### src/rtl/cpu_pkg.sv
// Shared CPU definitions: word width, reset defaults,
// fetch FSM states and the IF/ID bundle.
package cpu_pkg;

  localparam int XLEN = 32;

  localparam logic [XLEN-1:0] RESET_PC_DEF  = 32'h0000_0000;
  localparam logic [XLEN-1:0] NOP_INSTR_DEF = 32'h0000_0000;
  localparam logic [XLEN-1:0] INSTR_BYTES   = 32'd4;

  typedef enum logic [1:0] {
    IDLE,
    FETCH,
    BUF_FULL,
    DISCARD
  } fetch_state_e;

  typedef struct packed {
    logic [XLEN-1:0] instr;
    logic [XLEN-1:0] pc_plus4;
    logic            valid;
  } if_id_t;

endpackage

### src/rtl/fetch_skid_buf.sv
// One-entry holding buffer for an instruction that returns
// while Decode is stalled.
module fetch_skid_buf
  import cpu_pkg::*;
(
  input  logic            clk,
  input  logic            rst_n,
  input  logic            i_load,
  input  logic            i_drain,
  input  logic            i_clear,
  input  logic [XLEN-1:0] i_data,
  input  logic [XLEN-1:0] i_pc,
  output logic            o_valid,
  output logic [XLEN-1:0] o_data,
  output logic [XLEN-1:0] o_pc
);

  logic            r_valid;
  logic [XLEN-1:0] r_data;
  logic [XLEN-1:0] r_pc;

  always_ff @(posedge clk or negedge rst_n) begin
    if (!rst_n) begin
      r_valid <= 1'b0;
      r_data  <= '0;
      r_pc    <= '0;
    end else if (i_clear || i_drain) begin
      r_valid <= 1'b0;
    end else if (i_load) begin
      r_valid <= 1'b1;
      r_data  <= i_data;
      r_pc    <= i_pc;
    end
  end

  assign o_valid = r_valid;
  assign o_data  = r_data;
  assign o_pc    = r_pc;

endmodule

### src/rtl/fetch_stage.sv
// Instruction fetch: PC register, imem handshake FSM and
// the IF/ID pipeline register.
module fetch_stage
  import cpu_pkg::*;
#(
  parameter logic [XLEN-1:0] RESET_PC  = RESET_PC_DEF,
  parameter logic [XLEN-1:0] NOP_INSTR = NOP_INSTR_DEF
) (
  input  logic            clk,
  input  logic            rst_n,
  input  logic            stall_F,
  input  logic            stall_D,
  input  logic            pc_src_D,
  input  logic [XLEN-1:0] pc_branch_D,
  output logic            imem_req,
  output logic [XLEN-1:0] imem_addr,
  input  logic            imem_ack,
  input  logic [XLEN-1:0] imem_rdata,
  output logic [XLEN-1:0] pc_F,
  output logic [XLEN-1:0] instr_D,
  output logic [XLEN-1:0] pc_plus4_D,
  output logic            valid_D
);

  fetch_state_e    r_state, w_nxt;
  logic [XLEN-1:0] r_pc, r_old, w_pc_nxt, w_pc_inc;
  logic            r_req, w_req_nxt;
  if_id_t          r_ifid, w_ifid_nxt;
  logic            w_redirect, w_ack;
  logic            w_ld_mem, w_ld_buf, w_buf_ld;
  logic            w_buf_vld;
  logic [XLEN-1:0] w_buf_data, w_buf_pc;

  assign w_redirect = pc_src_D & ~stall_D;
  assign w_ack      = imem_ack & r_req;
  assign w_pc_inc   = r_pc + INSTR_BYTES;

  assign w_ld_mem = (r_state == FETCH) & w_ack
                  & ~stall_D & ~w_redirect;
  assign w_ld_buf = (r_state == BUF_FULL) & w_buf_vld
                  & ~stall_D & ~w_redirect;
  assign w_buf_ld = (r_state == FETCH) & w_ack & stall_D;

  fetch_skid_buf u_buf (
    .clk     (clk),
    .rst_n   (rst_n),
    .i_load  (w_buf_ld),
    .i_drain (w_ld_buf),
    .i_clear (w_redirect),
    .i_data  (imem_rdata),
    .i_pc    (r_pc),
    .o_valid (w_buf_vld),
    .o_data  (w_buf_data),
    .o_pc    (w_buf_pc)
  );

  always_ff @(posedge clk or negedge rst_n) begin
    if (!rst_n) r_state <= IDLE;
    else        r_state <= w_nxt;
  end

  always_comb begin
    w_nxt = r_state;
    unique case (r_state)
      IDLE:     w_nxt = FETCH;
      FETCH: begin
        if (w_ack && stall_D)
          w_nxt = BUF_FULL;
        else if (w_redirect && r_req && !w_ack)
          w_nxt = DISCARD;
      end
      BUF_FULL: if (!stall_D) w_nxt = FETCH;
      DISCARD:  if (w_ack) w_nxt = FETCH;
      default:  w_nxt = IDLE;
    endcase
  end

  always_comb begin
    w_req_nxt = 1'b0;
    unique case (r_state)
      FETCH:   w_req_nxt = r_req ? ~w_ack : ~stall_F;
      DISCARD: w_req_nxt = ~w_ack;
      default: w_req_nxt = 1'b0;
    endcase

    w_pc_nxt = r_pc;
    unique case (1'b1)
      w_redirect:         w_pc_nxt = pc_branch_D;
      w_ld_mem, w_ld_buf: w_pc_nxt = w_pc_inc;
      default:            w_pc_nxt = r_pc;
    endcase

    // Anything not loaded or held becomes a bubble.
    w_ifid_nxt = if_id_t'{instr:    NOP_INSTR,
                          pc_plus4: r_ifid.pc_plus4,
                          valid:    1'b0};
    unique case (1'b1)
      w_redirect: ;
      stall_D:    w_ifid_nxt = r_ifid;
      w_ld_mem:
        w_ifid_nxt = if_id_t'{instr:    imem_rdata,
                              pc_plus4: w_pc_inc,
                              valid:    1'b1};
      w_ld_buf:
        w_ifid_nxt = if_id_t'{instr:    w_buf_data,
                              pc_plus4: w_buf_pc + INSTR_BYTES,
                              valid:    1'b1};
      default: ;
    endcase
  end

  always_ff @(posedge clk or negedge rst_n) begin
    if (!rst_n) begin
      r_pc   <= RESET_PC;
      r_old  <= RESET_PC;
      r_req  <= 1'b0;
      r_ifid <= if_id_t'{instr:    NOP_INSTR,
                         pc_plus4: '0,
                         valid:    1'b0};
    end else begin
      r_pc   <= w_pc_nxt;
      r_req  <= w_req_nxt;
      r_ifid <= w_ifid_nxt;
      if (r_state == FETCH && w_nxt == DISCARD)
        r_old <= r_pc;
    end
  end

  // The abandoned request keeps its address until memory answers.
  assign imem_addr  = (r_state == DISCARD) ? r_old : r_pc;
  assign imem_req   = r_req;
  assign pc_F       = r_pc;
  assign instr_D    = r_ifid.instr;
  assign pc_plus4_D = r_ifid.pc_plus4;
  assign valid_D    = r_ifid.valid;

endmodule

### config.mk
export PLATFORM = ihp-sg13g2
export DESIGN_NAME = fetch_stage
export DESIGN_NICKNAME = d
export VERILOG_FILES = /design/src/rtl/cpu_pkg.sv /design/src/rtl/fetch_skid_buf.sv /design/src/rtl/fetch_stage.sv
export SDC_FILE = /design/constraint.sdc
export NUM_CORES = 1
export LEC_CHECK = 0
export ABC_AREA = 0
export BUFFER_PORTS_ARGS = -buffer_cell sg13g2_buf_2
export CAP_MARGIN = 20
export CORE_UTILIZATION = 61
export CTS_CLUSTER_DIAMETER = 50
export CTS_CLUSTER_SIZE = 8
export DETAILED_ROUTE_END_ITERATION = 7
export PLACE_DENSITY = 0.88
export SLEW_MARGIN = 20
export SYNTH_ARGS = -nofsm -noshare
export SYNTH_HDL_FRONTEND = slang
export SYNTH_SLANG_ARGS = --single-unit
### constraint.sdc
create_clock -name clk -period 1.98 [get_ports clk]
set_input_delay 0.099 -clock clk [delete_from_list [all_inputs] [get_ports clk]]
set_output_delay 0.099 -clock clk [all_outputs]
set_load 0.01 [all_outputs]
==> run metrics <==
status=finished, violations left; violated checks=fanout limit; net switching power=3.911 mW; Synth area leader=dfrbpq_1; Crit Path Max Fanout=7; Routed Antenna Nets=0; crit path capture type=flop; post-layout util=0.7730; total iterations of the first detailed-routing run=5; Reg clk slew, reported paths=0.03 ns; routed len/inst=34.96 um; Fillers=1065; Overall Global Routing Usage=0.1438; final instance area=0.02285 mm^2; internal power=11.53 mW; worst skew pair latency=0.38 ns; Setup Total Neg Slack=0 ns; Starting Density=0.6252; # IOs=200; CP Launch Type=flop; Main synth FF type=dfrbpq_1; Worst IR Drop VDD=14.89 mV; Hold Crit Class=input pin to flop; Worst-Margin Slew=0.6208 ns; Leak=631.2 nW; max-fanout violation count=1; share of layout cells above drive strength 1=0.1920; Num CTS Buffers=49; DRT iter0 DRCs=925; cells after synthesis=1034; most numerous cell in the Yosys netlist=dfrbpq_1; clock share of power=0.236; Setup Viol. Count Final=0; Antenna diodes=0; worst-path cell chain=nand4_1 -> nor2_1 -> and4_1 -> mux2_1 -> nor4_1; CTS root buf=buf_8; Post-CTS Resized=0; Setup Skew=0.009887 ns; Final Hold Vio Count=0; clock buffer depth=3; htree depth=5; Reg power frac=0.528; CTS tree=done; Final min period=1.831 ns; largest net degree at the start of global routing=17; post-synth top area share=0.5223; Critical-path top delay cell=nand4_1; Cell Area, Placed=0.02022 mm^2; count of final max-slew check failures=0; register bit total from synthesis=197; grt ovf=0; Logic pwr share=0.236; P&R area growth vs syn=23.64%; die width=209.0 um; initial antenna violation count=0; clk sink count=197; Pwr Density=676.1 mW/mm^2; WP data required=2.20 ns; Total Wirelength=48250 um; nets@finish=1447; Non-Filler Instances=1380; RSZ-0062 raised after global routing=false; vias in the first global route=9691; DIE HEIGHT=209.0 um; arrival time at the worst endpoint=2.06 ns; number of distinct library cells after synthesis=36; kind of critical path=flop to flop; HPWL after detailed placement=33210 um; placed cells=1259; Worst path max stage delay=0.45 ns; Row Count=45; synth cell count leaders=197 x dfrbpq_1, 130 x o21ai_1, 92 x mux2_1, 86 x nand2_1, 69 x inv_1; Synth Cell Area=0.01848 mm^2; total of max-cap violations=0; vias=9826; Switching Share=0.2532; achievable frequency=0.5462 GHz; post-synthesis area per instance=17.87 um^2; vias per cell=7.120; core region area=0.02956 mm^2; post-CTS setup buffer count=0; Synth area leaders=dfrbpq_1 52%, mux2_1 9.0%, o21ai_1 6.4%, nand2_1 3.4%, a22oi_1 2.9%; Syn Nets=1104; DRC Markers=0; post-synthesis sequential area ratio=0.5223; crit share post-route=0.9246; yosys warns=1; first-pass GRT wire length=72810 um; Tapcells=0; final RePlAce weighted congestion=0.5817; slew margin rel.=0.7524; # port buffers=199; die area=0.04370 mm^2
cell type report:
cell class | instances | area [um^2] | share of cell area
sequential | 197 | 9651 | 0.4224
multi-input combinational | 655 | 7352 | 0.3218
timing repair buffer | 404 | 3930 | 0.1720
clock buffer | 49 | 1504 | 0.06584
inverter | 70 | 382.8 | 0.01676
clock inverter | 5 | 27.22 | 0.001191
power by group through the flow:
| stage | logic, mW | registers [mW] | clock network [mW] |
|---|---|---|---|
| 2_1_floorplan | 2.29 | 7.89 | 0 |
| 3_3_place_gp | 3.31 | 8.07 | 0 |
| 3_5_place_dp | 3.41 | 8.13 | 0 |
| 4_1_cts | 3.56 | 8.11 | 3.62 |
| 5_1_grt | 3.92 | 8.26 | 3.81 |
| 6_report | 3.64 | 8.16 | 3.65 |
layout by cell type, fill, tap and decap left out:
cell type	instances
nor3_1	16
a221oi_1	32
nand2_1	86
buf_1	133
and2_1	10
and4_1	10
buf_16	16
mux2_2	2
a21oi_2	1
inv_1	74
nand4_1	35
o21ai_1	130
a21oi_1	10
mux2_1	92
buf_8	34
dlygate4sd3_1	67
dfrbpq_1	197
buf_4	1
a21o_1	7
or3_2	1
nor4_2	5
or3_1	4
or4_1	9
nor4_1	9
nand2_2	1
nor2b_1	7
a22oi_1	50
xnor2_1	19
nand3b_1	1
nor3_2	1
nand3_1	30
xor2_1	18
buf_2	202
and3_1	7
or2_1	2
inv_2	1
nor2_1	51
nand2b_1	9
through the flow:
step	setup slack, ns	hold slack, ns	total power, mW
after floorplan	0.5851	0.1702	10.18
after global placement	0.3094	0.2402	11.38
after detailed placement	0.2533	0.2384	11.55
after CTS	0.2112	0.06583	15.29
after global routing	0.02069	0.09785	16.00
final	0.1492	0.09170	15.45
cell families after synthesis:
group / share of synthesized area
XOR/XNOR: 0.02907
flip-flops: 0.5223
AND/OR/NAND/NOR: 0.1474
multiplexers: 0.09251
buffers and inverters: 0.07984
AO/OA/AOI/OAI: 0.1288
final timing paths:
path | slack (ns) | cells past startpoint | end | startpoint
setup reg to reg | 0.15 | 5 | pc_plus4_D[22]$_DFFE_PN0P_ | pc_F[3]$_DFFE_PN0P_
max in group asynchronous | 1.14 | 4 | u_buf.o_data[12]$_DFFE_PN0P_ | rst_n
setup / recovery | 0.15 | 5 | pc_plus4_D[22]$_DFFE_PN0P_ | pc_F[3]$_DFFE_PN0P_
hold reg to reg | 0.29 | 2 | u_buf.o_data[12]$_DFFE_PN0P_ | u_buf.o_data[12]$_DFFE_PN0P_
min in group asynchronous | 0.20 | 2 | pc_F[22]$_DFFE_PN0P_ | rst_n
hold / removal | 0.09 | 5 | r_state[1]$_DFF_PN0_ | imem_ack
layer usage:
layer   routed length (um)  part of all wire  track usage  vias up
Metal1                   -                 -            -     4492
Metal2               22770              0.47       0.3618     4632
Metal5                 125            0.0026            0        -
Metal3               20590              0.43       0.2126      683
Metal4                4769             0.099      0.01987       19
sequential cells by signal, indices dropped and copies added, names as in the netlist:
signal	flops
instr_D	32
pc_F	32
pc_plus4_D	32
r_old	32
u_buf.o_data	32
u_buf.o_pc	32
r_state	2
imem_req	1
u_buf.o_valid	1
valid_D	1
critical path: cells and delay by family (launching register included):
family / cells / cell delay, ns
flops: 1 / 0.25
simple gates: 4 / 1.24
mux: 1 / 0.18
timing repair:
action,CTS,global route
hold buffers,67,0
endpoints found under the hold margin,99,0
endpoints found under the setup margin,0,0
Power figures use the tool's default switching activity.
